[src/rtl/seq_pkg.sv]
// rtl/seq_pkg.sv - sequencer geometry, scan state type and row-select helper
package seq_pkg;

    localparam int NUM_ROWS  = 4;
    localparam int NUM_COLS  = 4;
    localparam int NUM_STEPS = 16;

    typedef logic [3:0] step_idx_t;

    typedef enum logic {
        BLANK = 1'b0,
        DRIVE = 1'b1
    } scan_state_t;

    // Active-low one-cold row select for the given row.
    function automatic logic [3:0] row_select(input logic [1:0] row);
        logic [3:0] r;
        r      = 4'hF;
        r[row] = 1'b0;
        return r;
    endfunction

endpackage

[src/rtl/led_pwm_gate.sv]
// rtl/led_pwm_gate.sv - 4-bit dimming counter with brightness compare
// Ports:
//   clk, rst      clock, async active-high reset
//   clear_i       entry into DRIVE: counter restarts at 0
//   run_i         counter advances while the row is driven
//   brightness_i  compare level for the coming cycle
//   gate_o        1 when the coming cycle's count <= brightness_i
module led_pwm_gate
    import seq_pkg::*;
(
    input  logic       clk,
    input  logic       rst,
    input  logic       clear_i,
    input  logic       run_i,
    input  logic [3:0] brightness_i,
    output logic       gate_o
);

    logic [3:0] cnt_q;
    logic [3:0] cnt_d;

    always_comb begin
        cnt_d = cnt_q;
        if (clear_i) begin
            cnt_d = 4'd0;
        end else if (run_i) begin
            cnt_d = cnt_q + 4'd1;
        end
    end

    // Compare against the next count so the registered column output
    // lines up with the count value of the cycle it is shown in.
    assign gate_o = (cnt_d <= brightness_i);

    always_ff @(posedge clk or posedge rst) begin
        if (rst) begin
            cnt_q <= 4'd0;
        end else begin
            cnt_q <= cnt_d;
        end
    end

endmodule

[src/rtl/led_matrix_driver.sv]
// rtl/led_matrix_driver.sv - 4x4 step-LED row scanner with double buffer and playhead overlay
// Ports:
//   clk, rst      clock, async active-high reset
//   frame_in      16-bit step pattern, bit i = row i[3:2], col i[1:0]
//   frame_load    1-cycle strobe capturing frame_in into the shadow buffer
//   playhead      current step index, playhead_en inverts that LED
//   row_outputs   active-low row select, col_outputs active-high columns
//   frame_sync    1-cycle pulse on the first driven cycle of row 0
//   brightness    dimming level, present only when LED_DIM_EN is defined
// Build option: LED_DIM_EN adds PWM dimming through led_pwm_gate.
module led_matrix_driver
    import seq_pkg::*;
#(
    parameter int DWELL_CYCLES = 1200,
    parameter int BLANK_CYCLES = 24
) (
    input  logic        clk,
    input  logic        rst,
    input  logic [15:0] frame_in,
    input  logic        frame_load,
    input  logic [3:0]  playhead,
    input  logic        playhead_en,
    output logic [3:0]  row_outputs,
    output logic [3:0]  col_outputs,
    output logic        frame_sync
`ifdef LED_DIM_EN
    ,
    input  logic [3:0]  brightness
`endif
);

    localparam int TMAX = (DWELL_CYCLES > BLANK_CYCLES) ? DWELL_CYCLES : BLANK_CYCLES;
    localparam int TW   = $clog2(TMAX);
    localparam logic [TW-1:0] DWELL_LAST = TW'(DWELL_CYCLES - 1);
    localparam logic [TW-1:0] BLANK_LAST = TW'(BLANK_CYCLES - 1);

    scan_state_t   state_q;
    logic [1:0]    row_q;
    logic [TW-1:0] timer_q;
    logic [15:0]   active_q;
    logic [15:0]   shadow_q;
    logic          pending_q;
    logic [3:0]    row_out_q;
    logic [3:0]    col_out_q;
    logic          sync_q;

    logic          blank_done;
    logic          drive_done;
    logic          swap_edge;
    logic          do_swap;
    logic [15:0]   active_next;
    logic [15:0]   display;
    logic [3:0]    row_bits;
    logic          gate;

    always_comb begin
        blank_done = (state_q == BLANK) && (timer_q == BLANK_LAST);
        drive_done = (state_q == DRIVE) && (timer_q == DWELL_LAST);
        swap_edge  = blank_done && (row_q == 2'd0);
        // A load landing on the swap edge itself goes straight to active,
        // so it is never left stranded in the shadow for a whole frame.
        do_swap    = swap_edge && (pending_q || frame_load);
        active_next = active_q;
        if (do_swap) begin
            active_next = frame_load ? frame_in : shadow_q;
        end
        display  = active_next ^ (playhead_en ? (16'b1 << playhead) : 16'h0000);
        row_bits = display[{row_q, 2'b00} +: 4];
    end

`ifdef LED_DIM_EN
    logic [3:0] bright_q;
    logic [3:0] disp_row_q;

    led_pwm_gate u_pwm (
        .clk          (clk),
        .rst          (rst),
        .clear_i      (blank_done),
        .run_i        (state_q == DRIVE),
        .brightness_i (blank_done ? brightness : bright_q),
        .gate_o       (gate)
    );

    always_ff @(posedge clk or posedge rst) begin
        if (rst) begin
            bright_q   <= 4'd0;
            disp_row_q <= 4'd0;
        end else if (blank_done) begin
            bright_q   <= brightness;
            disp_row_q <= row_bits;
        end
    end
`else
    assign gate = 1'b1;
`endif

    always_ff @(posedge clk or posedge rst) begin
        if (rst) begin
            state_q   <= BLANK;
            row_q     <= 2'd0;
            timer_q   <= '0;
            active_q  <= 16'h0000;
            shadow_q  <= 16'h0000;
            pending_q <= 1'b0;
            row_out_q <= 4'hF;
            col_out_q <= 4'h0;
            sync_q    <= 1'b0;
        end else begin
            if (frame_load) begin
                shadow_q <= frame_in;
            end
            if (do_swap) begin
                pending_q <= 1'b0;
            end else if (frame_load) begin
                pending_q <= 1'b1;
            end
            active_q <= active_next;
            sync_q   <= swap_edge;

            case (state_q)
                BLANK: begin
                    if (blank_done) begin
                        state_q   <= DRIVE;
                        timer_q   <= '0;
                        row_out_q <= row_select(row_q);
                        col_out_q <= row_bits & {4{gate}};
                    end else begin
                        timer_q   <= timer_q + TW'(1);
                    end
                end
                DRIVE: begin
                    if (drive_done) begin
                        state_q   <= BLANK;
                        timer_q   <= '0;
                        row_q     <= row_q + 2'd1;
                        row_out_q <= 4'hF;
                        col_out_q <= 4'h0;
                    end else begin
                        timer_q   <= timer_q + TW'(1);
`ifdef LED_DIM_EN
                        col_out_q <= disp_row_q & {4{gate}};
`endif
                    end
                end
                default: begin
                    state_q   <= BLANK;
                    timer_q   <= '0;
                    row_out_q <= 4'hF;
                    col_out_q <= 4'h0;
                end
            endcase
        end
    end

    assign row_outputs = row_out_q;
    assign col_outputs = col_out_q;
    assign frame_sync  = sync_q;

endmodule

[config.mk]
export PLATFORM = ihp-sg13g2
export DESIGN_NAME = led_matrix_driver
export DESIGN_NICKNAME = d
export VERILOG_FILES = /design/src/rtl/seq_pkg.sv /design/src/rtl/led_pwm_gate.sv /design/src/rtl/led_matrix_driver.sv
export SDC_FILE = /design/constraint.sdc
export NUM_CORES = 1
export LEC_CHECK = 0
export BUFFER_PORTS_ARGS = -buffer_cell sg13g2_buf_2
export CORE_UTILIZATION = 30
export CTS_BUF_LIST = sg13g2_buf_8
export DETAILED_ROUTE_END_ITERATION = 8
export SLEW_MARGIN = 5
export SYNTH_ARGS = -nofsm -noshare
export SYNTH_HDL_FRONTEND = slang
export SYNTH_SLANG_ARGS = --single-unit
export TNS_END_PERCENT = 10
[constraint.sdc]
create_clock -name clk -period 1.4 [get_ports clk]
set_input_delay 0.28 -clock clk [delete_from_list [all_inputs] [get_ports clk]]
set_output_delay 0.28 -clock clk [all_outputs]
set_load 0.05 [all_outputs]
== After elaboration in Yosys (flattened, before gate mapping) ==
Index checks and enable logic that the tools add are counted.
Word-level totals
  output and inout bits: 9
  input port bits: 24
  logic and storage cells: 51
  register bits: 56
Cells by class
  bitwise gates (word level): 3
  add/sub/neg operators: 2
  magnitude comparators: 2
  equality and inequality tests: 4
  mux-type cells: 19
  shifts and indexed selects: 2
  reductions and logical operators: 10
Operators by type and width (number)
  $mux W16: 3
  $mux W11: 2
  $pmux W11 S2: 1
  $mux W4: 4
  $pmux W4 S2: 2
  $shiftx A16 B5 Y4: 1
  $shl A1 B4 Y16 const A: 1
  $xor A16 B16 Y16: 1
  $add A11 B1 Y11 const B: 1
  $eq A11 B11 Y1 const B: 1
  $eq A11 B5 Y1 const B: 1
  $logic_and A1 B1 Y1: 5
  $mux W1: 5
  $not A4 Y4: 1
  $reduce_and A2 Y1: 2
  $lt A2 B3 Y1 const B: 1
  $add A2 B1 Y2 const B: 1
  $demux W1 S2: 1
  $ge A2 B1 Y1 const B: 1
  $logic_not A2 Y1: 1
  $ne A2 B1 Y1 const B: 1
  $ne A2 B2 Y1 const B: 1
  $pmux W1 S2: 1
  $reduce_bool A2 Y1: 1
  other kinds (2): 2

== Depth between registers and ports, before layout ==
Gate-level depths: netlist (run 1).
  depth after elaboration: 9
  depth in mapped cells: 9
  depth with buffers taken out: 6

== Worst setup path before layout (run 1) ==
Ideal clock, no wire load.
  path kind: input-to-reg
  from: input frame_load
  to: register col_out_q[2], in the netlist col_outputs[2]
  setup time: 125 ps
  data required time: 1275 ps
  stages: 9
  slack: 64 ps
  path buffers: 3
  data arrival time: 1211 ps
  path through: buf_2 nor2_1 buf_4 nor2_2 buf_2 nand3_1 and3_1 nor4_1 a21oi_1
On the way
  cells in the longest elaborated chain, start to end: 7
  elaborated cells on any way between the ends: 8
  those cells by class: shift: 1; mux: 4; bitwise: 1; reduce/logical: 2
RTL lines
  from (decl): line led_matrix_driver.sv:20  | input logic frame_load,
  $logic_or A1 B1 Y1: line led_matrix_driver.sv:62  | do_swap = swap_edge && (pending_q || frame_load);
  $logic_and A1 B1 Y1: line led_matrix_driver.sv:62
  $mux W16 (*): line led_matrix_driver.sv:64  | if (do_swap) begin
  $xor A16 B16 Y16 (*): line led_matrix_driver.sv:67  | display = active_next ^ (playhead_en ? (16'b1 << playhead) : 16'h0000);
  $shiftx A16 B5 Y4 (*): line led_matrix_driver.sv:68  | row_bits = display[{row_q, 2'b00} +: 4];
  $mux W4 (*): line led_matrix_driver.sv:122  | if (blank_done) begin
  $pmux W4 S2 (*): line led_matrix_driver.sv:120  | case (state_q)
  to (signal assigned): line led_matrix_driver.sv:126  | col_out_q <= row_bits & {4{gate}};
  to (decl): line led_matrix_driver.sv:44  | logic [3:0] col_out_q;
Mark *: on every way between the ends. The rest lies on a longest branch, timed or not. The select of a mux whose other input is x is not followed.
A chain may end at the register's enable or synchronous reset.

== Worst setup path in the final report (run 1) ==
  from: register timer_q[7]
  to: register col_out_q[1], in the netlist col_outputs[1]
On the way
  cells in the longest elaborated chain, start to end: 9
  elaborated cells on any way between the ends: 14
  those cells by class: eq/ne: 4; shift: 1; mux: 3; bitwise: 1; reduce/logical: 5
RTL lines
  from (decl): line led_matrix_driver.sv:39  | logic [TW-1:0] timer_q;
  from (signal assigned): line led_matrix_driver.sv:128  | timer_q <= timer_q + TW'(1);
  from (signal assigned): line led_matrix_driver.sv:139  | timer_q <= timer_q + TW'(1);
  $eq A11 B5 Y1: line led_matrix_driver.sv:57  | blank_done = (state_q == BLANK) && (timer_q == BLANK_LAST);
  $logic_and A1 B1 Y1: line led_matrix_driver.sv:57
  $logic_and A1 B1 Y1: line led_matrix_driver.sv:59  | swap_edge = blank_done && (row_q == 2'd0);
  $logic_and A1 B1 Y1: line led_matrix_driver.sv:62
  $mux W16: line led_matrix_driver.sv:64
  $xor A16 B16 Y16: line led_matrix_driver.sv:67
  $shiftx A16 B5 Y4: line led_matrix_driver.sv:68
  $mux W4: line led_matrix_driver.sv:122
  $pmux W4 S2: line led_matrix_driver.sv:120
Parallel ways exist; a longest one is shown, timed or not. The select of a mux whose other input is x is not followed.

==> results of run 1 <==
[power by group through the flow]
| stage | logic [mW] | clock network [mW] | registers, mW |
|---|---|---|---|
| 2_1_floorplan | 0.128 | 0 | 2.29 |
| 3_3_place_gp | 0.246 | 0 | 2.28 |
| 3_5_place_dp | 0.251 | 0 | 2.28 |
| 4_1_cts | 0.251 | 0.858 | 2.26 |
| 5_1_grt | 0.281 | 0.925 | 2.26 |
| 6_report | 0.253 | 0.842 | 2.26 |
[final cells by class]
class                           instances  area [um2]
Sequential cell                        56        2750
Timing Repair Buffer                  125        1130
Inverter                               15        83.5
Multi-Input combinational cell        228        2530
Clock buffer                            9         212
Fill cell                            1137       11100
[metrics by stage]
stage / instances / cell area [um2] / setup slack (ns) / power (mW) / hold WS, ns
floorplan: 315 / 5470 / 0.0645 / 2.41 / 0.257
global placement: 420 / 6360 / -0.0236 / 2.52 / 0.269
detailed placement: 420 / 6360 / -0.0353 / 2.53 / 0.279
CTS: 429 / 6590 / 0.00524 / 3.37 / 0.290
global route: 433 / 6710 / -0.0537 / 3.47 / 0.297
finish: 433 / 6710 / 0.0246 / 3.35 / 0.286
[worst min path at each step]
stage	from	endpoint	slack [ns]	depth (start not counted)
final	timer_q[2]	timer_q[2]	0.29	1
after global routing	frame_in[8]	shadow_q[8]	0.30	2
after CTS	timer_q[2]	timer_q[2]	0.29	1
after detailed placement	timer_q[2]	timer_q[2]	0.28	1
after global placement	timer_q[2]	timer_q[2]	0.27	1
after floorplan	timer_q[0]	timer_q[0]	0.26	1
[cells by family (layout without fill, tap and decap cells)]
kind of cell / count (synthesis) / in the layout / synth area share
and+or+nand+nor: 134 / 134 / 0.234
AOI/OAI and AO/OA: 65 / 65 / 0.128
DFF: 56 / 56 / 0.502
muxes: 17 / 17 / 0.0564
buffers and inverters: 31 / 149 / 0.0475
xor gates and xnor gates: 12 / 12 / 0.0319
[routing by layer]
metal,track usage,vias up,part of all wire
Metal5,0,-,0
Metal4,0,0,0.036
Metal1,-,1418,-
Metal3,0.0875,71,0.44
Metal2,0.143,1197,0.53
[registers in the layout, summed over array words and instances, names as in the netlist]
| name | flops |
|---|---|
| timer_q | 11 |
| col_outputs | 4 |
| state_q | 1 |
| frame_sync | 1 |
| row_outputs | 4 |
| row_q | 2 |
| active_q | 16 |
| shadow_q | 16 |
| pending_q | 1 |
[cell usage after synthesis (2+ instances only)]
master and number:
o21ai_1 26, and4_1 4, dfrbpq_1 56, a21oi_1 10, or3_1 6, nor4_2 3
nand2_1 19, nand3b_1 4, and3_1 7, a21o_1 13, buf_2 5, nand2b_1 3
and2_1 2, nor4_1 8, nand4_1 2, a22oi_1 6, inv_1 15, xor2_1 7
nor2b_1 5, buf_4 5, a221oi_1 10, nand3_1 17, buf_1 5, xnor2_1 5
or2_1 6, mux2_1 17, nor3_1 20, nor2_1 26
[repair_timing]
action / 4_1_cts / 5_1_grt
setup buffers: 0 / 4
endpoints found under the setup margin: 1 / 9
pin swaps: 1 / 24
gates resized for setup: 2 / 15
[worst reg2reg max path: cells and delay by family, from the launching register on]
family | cells | stage delay, ns
flops | 1 | 0.18
simple gates | 4 | 0.72
buf+inv | 3 | 0.26
compound gates | 1 | 0.08
==> results.md, run 1 <==
* DP Wirelength at 9140 um
* Drt first pass iters at 4
* Metal3 WL at 4990 um
* Min cycle time layout at 1.38 ns
* 1st-iter DRT viols at 180
* Sum of negative setup slack at 0 ns
* Crit path to: col_outputs[1]
* Yosys warning count at 1
* Worst skew pair latency at 0.18 ns
* Hold Buf Count CTS at 0
* WP buf/inv at 3
* CTS Buf Count at 9
* CP max-delay cell: and4_2
* Worst Reg-to-Reg Cells at 8
* Total track usage at 0.0561
* Tap cells at 0
* Pint at 2.82 mW
* Worst hold path type: reg2reg
* Mapped Avg Cell Area at 17.3 um2
* H-tree depth at 3
* Reg power frac at 0.674
* WP data arrival at 1.43 ns
* Slew @ Worst Pin at 0.356 ns
* WL Metal2 at 6000 um
* Net Sw Frac at 0.160
* Crit Path Class: reg2reg
* Status: complete, no violations
* GRT overflow at 0
* Startpoint types: flop
* Relative slew slack at 0.858
* Initial Util at 0.307
* Drt wl/cell at 26.3 um
* P_leak at 725 nW
* RR Endpoint: col_outputs[1]
* Port Buffers at 32
* Synth area leaders: dfrbpq_1 50%, mux2_1 5.6%, o21ai_1 4.3%, nor2_1 3.5%, nor3_1 3.3%
* Max Cap Viol at 0
* Crit-path max cell delay at 0.24 ns
* VDD IR max at 3540 uV
* Slew Viols, Final at 0
* Vias/cell at 6.20
* Clk buf depth at 2
* CTS tree: built
* Total Wirelength at 11400 um
* CP Launch Point: timer_q[7]
* Final period util at 0.982
* Synthesized Nets at 339
* Synth area leader: dfrbpq_1
* Yosys reg bits at 56
* Top delay family on crit path: simple AND/OR/NAND/NOR gates
* Reg clk slew, reported paths at 0.03 ns
* Most frequent cells in the layout: 72 x buf_1, 55 x dfrbpq_1, 43 x buf_2, 26 x nor2_1, 26 x o21ai_1
* Final cell utilization of the core at 0.377
* Vias at 2686
* Clk sinks at 56
* First-pass GRT wire length at 18300 um
* Post-synthesis sequential area ratio at 0.502
* Combinational share of power at 0.075
* Crit Path Max Fanout at 8
* Synth Cell Area at 0.00546 mm2
* Via count of the first global-routing pass at 2834
* Gp weighted congestion at 0.461
* CP endpoint kind: flop
* Layout area overhead at 22.8%
* P_sw at 0.538 mW
* Core area at 0.0178 mm2
* RSZ-0062 raised after global routing: true
* Peak Freq at 727 MHz
* Stages on the worst setup path at 8
* IO Count at 33
* Synth cell types at 31
* Clk root buf: buf_8
* Antenna Cells at 0
* Worst Path Required at 1.45 ns
* Die Ht at 170 um
* DRC at 0
* Setup Viol. Count Final at 0
* Most common flop cell mapped by yosys: dfrbpq_1
* Max Clock Skew at 0.00281 ns
* R2r setup slk at 0.02 ns
* Max-fanout violation count at 0
* Crit-path cells: nor4_2, and4_2, buf_8, buf_16, buf_2, a221oi_1, nor4_1, nor3_1
* Largest net degree at the start of global routing at 9
* Metal4 WL at 412 um
* Row count at 35
* Hold Violations, Final at 0
* Share of cells above drive strength 1 at 0.182
* Power Dens Cells at 500 mW/mm2
* Clock Power Share at 0.251
* Antenna-violating nets left at 0
* Cells after Synth at 315
* Die area at 0.0289 mm2
* # nets final at 459
* Most common cell after layout, fill and taps aside: buf_1
* Initial antenna violation count at 0
* RR Startpoint: timer_q[7]
* Share of Yosys cell area claimed by the top area cell type at 0.502
* Die Width at 170 um
(Power assumes the default switching activity.)
==> run 2: changes to the inputs <==
--- a/config.mk
+++ b/config.mk
@@ -6,6 +6,7 @@
 export NUM_CORES = 1
 export LEC_CHECK = 0
 export BUFFER_PORTS_ARGS = -buffer_cell sg13g2_buf_2
+export CORE_MARGIN = 20
 export CORE_UTILIZATION = 30
 export CTS_BUF_LIST = sg13g2_buf_8
 export DETAILED_ROUTE_END_ITERATION = 8
==> constraint.sdc (replaced) <==
create_clock -name clk -period 1.3 [get_ports clk]
set_input_delay 0.26 -clock clk [delete_from_list [all_inputs] [get_ports clk]]
set_output_delay 0.26 -clock clk [all_outputs]
set_load 0.05 [all_outputs]
==> run 2 against run 1 <==
The flow now finishes with violations (negative setup slack); setup slack got worse by 0.075 ns; routed wire length grew 1.1%; die area rose by 6.0%; sequential power grew 8%; total power up 8.3%; register-to-register slack worse by 0.08 ns; critical path depth stayed put; core utilization is 2.8 points higher; maximum frequency is 1.8% higher; clock power grew 8.4%; critical endpoint is now col_outputs[0].
==> results.md, run 2 (synthesized netlist as in run 1, its figures left out) <==
* Fillcell total at 1065
* Max Cap Viol at 0
* Row count at 34
* Layout area overhead at 28.0%
* VDD IR max at 4000 uV
* WL Metal2 at 6040 um
* R2r setup slk at -0.05 ns
* Tap cells at 0
* CP max-delay cell: and4_2
* Worst hold path type: reg2reg
* Final WS setup at -0.0505 ns
* IO Count at 33
* Total Wirelength at 11500 um
* Max Clock Skew at 0.00524 ns
* Metal4 WL at 283 um
* DRC at 0
* H-tree depth at 3
* Crit Path Max Fanout at 8
* Most frequent cells in the layout: 98 x buf_1, 54 x dfrbpq_1, 42 x buf_2, 26 x nor2_1, 26 x o21ai_1
* 1st-iter DRT viols at 115
* Vias at 2797
* Crit-path max cell delay at 0.25 ns
* Worst Path Required at 1.36 ns
* Via count of the first global-routing pass at 2973
* WHS Endpoint: timer_q[2]
* Most common cell after layout, fill and taps aside: buf_1
* Die area at 0.0306 mm2
* RSZ-0062 raised after global routing: true
* Failing checks: negative setup slack
* Peak Freq at 740 MHz
* Crit Path Class: reg2reg
* Biggest regs: active_q: 16 flops, shadow_q: 16 flops, timer_q: 11 flops
* Metal3 WL at 5210 um
* Power Dens Cells at 519 mW/mm2
* Die Ht at 175 um
* Reg power frac at 0.670
* Clk sinks at 56
* P_leak at 684 nW
* WP data arrival at 1.41 ns
* Most used cell, CP: nor4_2
* Drt first pass iters at 4
* Placed cell areas at 0.00655 mm2
* Share of cells above drive strength 1 at 0.190
* RR Startpoint: timer_q[7]
* Clock Power Share at 0.251
* Slew @ Worst Pin at 0.303 ns
* Clk root buf: buf_8
* Core area at 0.0173 mm2
* Hold WS at 0.278 ns
* P_sw at 0.588 mW
* Initial antenna violation count at 0
* RR Endpoint: col_outputs[0]
* Hold Violations, Final at 0
* Hold depth at 1
* Antenna Cells at 0
* Vias/cell at 6.04
* Largest net degree at the start of global routing at 9
* GRT overflow at 0
* CP endpoint kind: flop
* Combinational share of power at 0.079
* Startpoint types: flop
* Die Width at 175 um
* Worst skew pair latency at 0.18 ns
* Worst hold start: timer_q[2]
* Relative slew slack at 0.879
* Initial Util at 0.316
* Total track usage at 0.0531
* Design Area, Final at 0.00699 mm2
* CTS tree: built
* Clk buf depth at 2
* Port Buffers at 32
* Max-fanout violation count at 0
* Top layer used by detailed routing: Metal4
* Drt wl/cell at 24.9 um
* # nets final at 489
* Slew Viols, Final at 0
* Status: complete, but fails checks
* Final period util at 1.04
* DP Wirelength at 9190 um
* Crit-path cells: nor4_2, and4_2, buf_8, buf_4, a221oi_1, a21o_1, nor4_2, a21oi_1
* Reg clk slew, reported paths at 0.03 ns
* Gp weighted congestion at 0.487
* First-pass GRT wire length at 18400 um
* Worst Reg-to-Reg Cells at 8
* CTS Buf Count at 9
* Pint at 3.04 mW
* DP Worst Slack at -0.0770 ns
* Net Sw Frac at 0.162
* Antenna-violating nets left at 0
* Setup Viol. Count Final at 4
* Min cycle time layout at 1.35 ns
[run 2: worst max-delay path: cells and delay by family (launching register included)]
family | cells | cell delay, ns
AOI/OAI and AO/OA | 3 | 0.31
buffers and inverters | 2 | 0.20
DFF | 1 | 0.19
and+or+nand+nor | 3 | 0.52
[run 2: worst max path at each step]
stage	from	end	slack, ns
finish	timer_q[7]	col_outputs[0]	-0.05
global route	timer_q[7]	col_outputs[1]	-0.14
CTS	timer_q[5]	col_outputs[1]	-0.03
detailed placement	frame_load	col_outputs[2]	-0.08
global placement	row_q[0]	col_outputs[3]	-0.07
floorplan	frame_load	col_outputs[2]	-0.02
[run 2: per-layer routing]
metal   vias up  track usage
Metal5        -            0
Metal3       54       0.0854
Metal4        0     0.000735
Metal1     1473            -
Metal2     1270        0.132
[run 2: power groups by stage]
stage / clock, mW / combinational [mW] / sequential, mW
2_1_floorplan: 0 / 0.137 / 2.46
3_3_place_gp: 0 / 0.276 / 2.45
3_5_place_dp: 0 / 0.279 / 2.45
4_1_cts: 0.928 / 0.286 / 2.43
5_1_grt: 0.983 / 0.318 / 2.44
6_report: 0.913 / 0.286 / 2.43
[run 2: repair_timing]
action                                  CTS  global route
setup buffers                             4             6
resized for setup                        13            11
endpoints found under the setup margin    4            10
hold endpoints to repair                  0             0
gates cloned                              0             0
pin swaps                                 9            12
hold buffers                              0             0
[run 2: final cells by class]
class | instances | area, um2 | share of cell area
clock buffer | 9 | 212 | 0.0304
inverter | 15 | 83.5 | 0.0119
multi-input combinational | 228 | 2560 | 0.366
timing repair buffer | 155 | 1390 | 0.199
sequential | 56 | 2750 | 0.393
[run 2: through the flow]
| stage | setup TNS [ns] | std cells | util | power, mW |
|---|---|---|---|---|
| CTS | -0.111 | 457 | 0.399 | 3.65 |
| floorplan | -0.0178 | 315 | - | 2.60 |
| global placement | -0.173 | 444 | 0.379 | 2.73 |
| global route | -0.487 | 463 | 0.405 | 3.74 |
| finish | -0.154 | 463 | 0.405 | 3.63 |
| detailed placement | -0.250 | 444 | 0.379 | 2.73 |
==> run 3: changes to the inputs <==
--- a/config.mk
+++ b/config.mk
@@ -7,7 +7,7 @@
 export LEC_CHECK = 0
 export BUFFER_PORTS_ARGS = -buffer_cell sg13g2_buf_2
 export CORE_MARGIN = 20
-export CORE_UTILIZATION = 30
+export CORE_UTILIZATION = 27
 export CTS_BUF_LIST = sg13g2_buf_8
 export DETAILED_ROUTE_END_ITERATION = 8
 export SLEW_MARGIN = 5
==> run 3 against run 2 <==
The run still ends with negative setup slack unresolved; clock skew fell by 0.0021 ns; sequential cell count stayed put; critical path depth unchanged; critical endpoint is now col_outputs[3]; largest cell class unchanged; highest routed layer unchanged.
==> results.md, run 3 (synthesized netlist as in run 1, its figures left out) <==
* Share of cells above drive strength 1 at 0.188
* Die Width at 182 um
* Most frequent cells in the layout: 88 x buf_1, 54 x dfrbpq_1, 45 x buf_2, 26 x o21ai_1, 25 x nor2_1
* Initial Util at 0.283
* Slew Viols, Final at 0
* Clk sinks at 56
* CP endpoint kind: flop
* Antenna-violating nets left at 0
* WP data arrival at 1.43 ns
* Most common cell after layout, fill and taps aside: buf_1
* Port Buffers at 32
* Total track usage at 0.0477
* IO Count at 33
* Largest net degree at the start of global routing at 9
* Reg power frac at 0.667
* Relative slew slack at 0.874
* Biggest regs: active_q: 16 flops, shadow_q: 16 flops, timer_q: 11 flops
* Final WS setup at -0.0849 ns
* P_leak at 807 nW
* DP Cell Count at 438
* WP buf/inv at 2
* 1st-iter DRT viols at 138
* Die Ht at 182 um
* Power Dens Cells at 531 mW/mm2
* Final period util at 1.07
* Layout area overhead at 25.6%
* CP max-delay cell: and4_2
* Worst skew pair latency at 0.18 ns
* Antenna Cells at 0
* H-tree depth at 3
* Reg clk slew, reported paths at 0.03 ns
* Crit Path Class: reg2reg
* P_sw at 0.601 mW
* Total Wirelength at 11900 um
* RSZ-0062 raised after global routing: true
* Slew @ Worst Pin at 0.317 ns
* # nets final at 479
* Max-fanout violation count at 0
* Die area at 0.0332 mm2
* CTS Buf Count at 9
* Initial antenna violation count at 0
* Crit Path Max Fanout at 7
* Clk buf depth at 2
* Hold Violations, Final at 0
* Max Clock Skew at 0.00310 ns
* Row count at 36
* Clock Power Share at 0.254
* Fillcell total at 1280
* VDD IR max at 11500 uV
* Pint at 3.04 mW
* Drt wl/cell at 26.2 um
* Vias/cell at 6.27
* First-pass GRT wire length at 18400 um
* Crit-path max cell delay at 0.26 ns
* Min cycle time layout at 1.38 ns
* Design Area, Final at 0.00686 mm2
* Most used cell, CP: nor4_2
* Net Sw Frac at 0.165
* Via count of the first global-routing pass at 2896
* Status: complete, but fails checks
* Failing checks: negative setup slack
* DRC at 0
* Placed cell areas at 0.00651 mm2
* Worst Path Required at 1.35 ns
* Drt first pass iters at 4
* Max Cap Viol at 0
* Peak Freq at 722 MHz
* DP Wirelength at 9250 um
* CTS tree: built
* Final cell utilization of the core at 0.355
* Combinational share of power at 0.079
* Worst hold path type: in2reg
* Tap cells at 0
* Setup Viol. Count Final at 4
* Hold Buf Count CTS at 0
* Fin cells at 453
* Vias at 2840
* GRT overflow at 0
* Top delay family on crit path: simple AND/OR/NAND/NOR gates
* Startpoint types: flop
* Clk root buf: buf_8
* Crit-path cells: nor4_2, and4_2, buf_8, buf_1, nand2_2, a221oi_1, nor4_2, nor3_1
* Core area at 0.0193 mm2
* Gp weighted congestion at 0.491
[run 3: cell count changes in the layout (fill, tap and decap cells not counted), moves of 2 or more]
cell    delta
buf_1     -10
nor4_2     -2
buf_4      -2
buf_2      +3
nor3_2     -2
nor3_1     +2
nor4_1     +2
[run 3: power groups by stage]
stage | clock, mW | combinational, mW | sequential [mW]
global route | 0.999 | 0.322 | 2.44
CTS | 0.941 | 0.291 | 2.43
detailed placement | 0 | 0.289 | 2.45
finish | 0.926 | 0.290 | 2.43
floorplan | 0 | 0.137 | 2.46
global placement | 0 | 0.282 | 2.45
[run 3: per-layer routing]
layer | GRT usage | vias to the layer above | routed length [um]
Metal5 | 0 | - | 0
Metal4 | 0.000674 | 0 | 408
Metal2 | 0.112 | 1308 | 5830
Metal3 | 0.0815 | 81 | 5620
Metal1 | - | 1451 | -
[run 3: metrics by stage]
step                      setup TNS [ns]  setup WS [ns]  power, mW  hold slack, ns
after floorplan                  -0.0178        -0.0155       2.60           0.257
after global placement            -0.270        -0.0967       2.73           0.293
after detailed placement          -0.293        -0.0896       2.74           0.307
after CTS                        -0.0654        -0.0277       3.66           0.295
after global routing              -0.725         -0.177       3.76           0.296
final                             -0.232        -0.0849       3.65           0.296
[run 3: layout make-up]
| cell class | count | area (um2) | area share |
|---|---|---|---|
| Sequential cell | 56 | 2750 | 0.400 |
| Multi-Input combinational cell | 228 | 2530 | 0.368 |
| Timing Repair Buffer | 145 | 1290 | 0.188 |
| Clock buffer | 9 | 212 | 0.0309 |
| Inverter | 15 | 83.5 | 0.0122 |
[run 3: what timing repair did]
| item | CTS | global route |
|---|---|---|
| endpoints found under the setup margin | 8 | 10 |
| gates resized for setup | 8 | 14 |
| setup buffers | 4 | 3 |
| endpoints found under the hold margin | 0 | 0 |
| pin swaps | 7 | 15 |
[run 3: path summary, 6_finish.rpt]
path | startpoint | end | slack (ns) | depth (start not counted)
worst min register to register | row_outputs[2] | row_outputs[2] | 0.31 | 2
min in group asynchronous | rst | active_q[4] | 0.32 | 2
worst max-delay path | timer_q[10] | col_outputs[3] | -0.08 | 8
max in group asynchronous | rst | active_q[15] | 0.52 | 4
worst min-delay path | frame_in[2] | shadow_q[2] | 0.30 | 2
worst max register to register | timer_q[10] | col_outputs[3] | -0.08 | 8
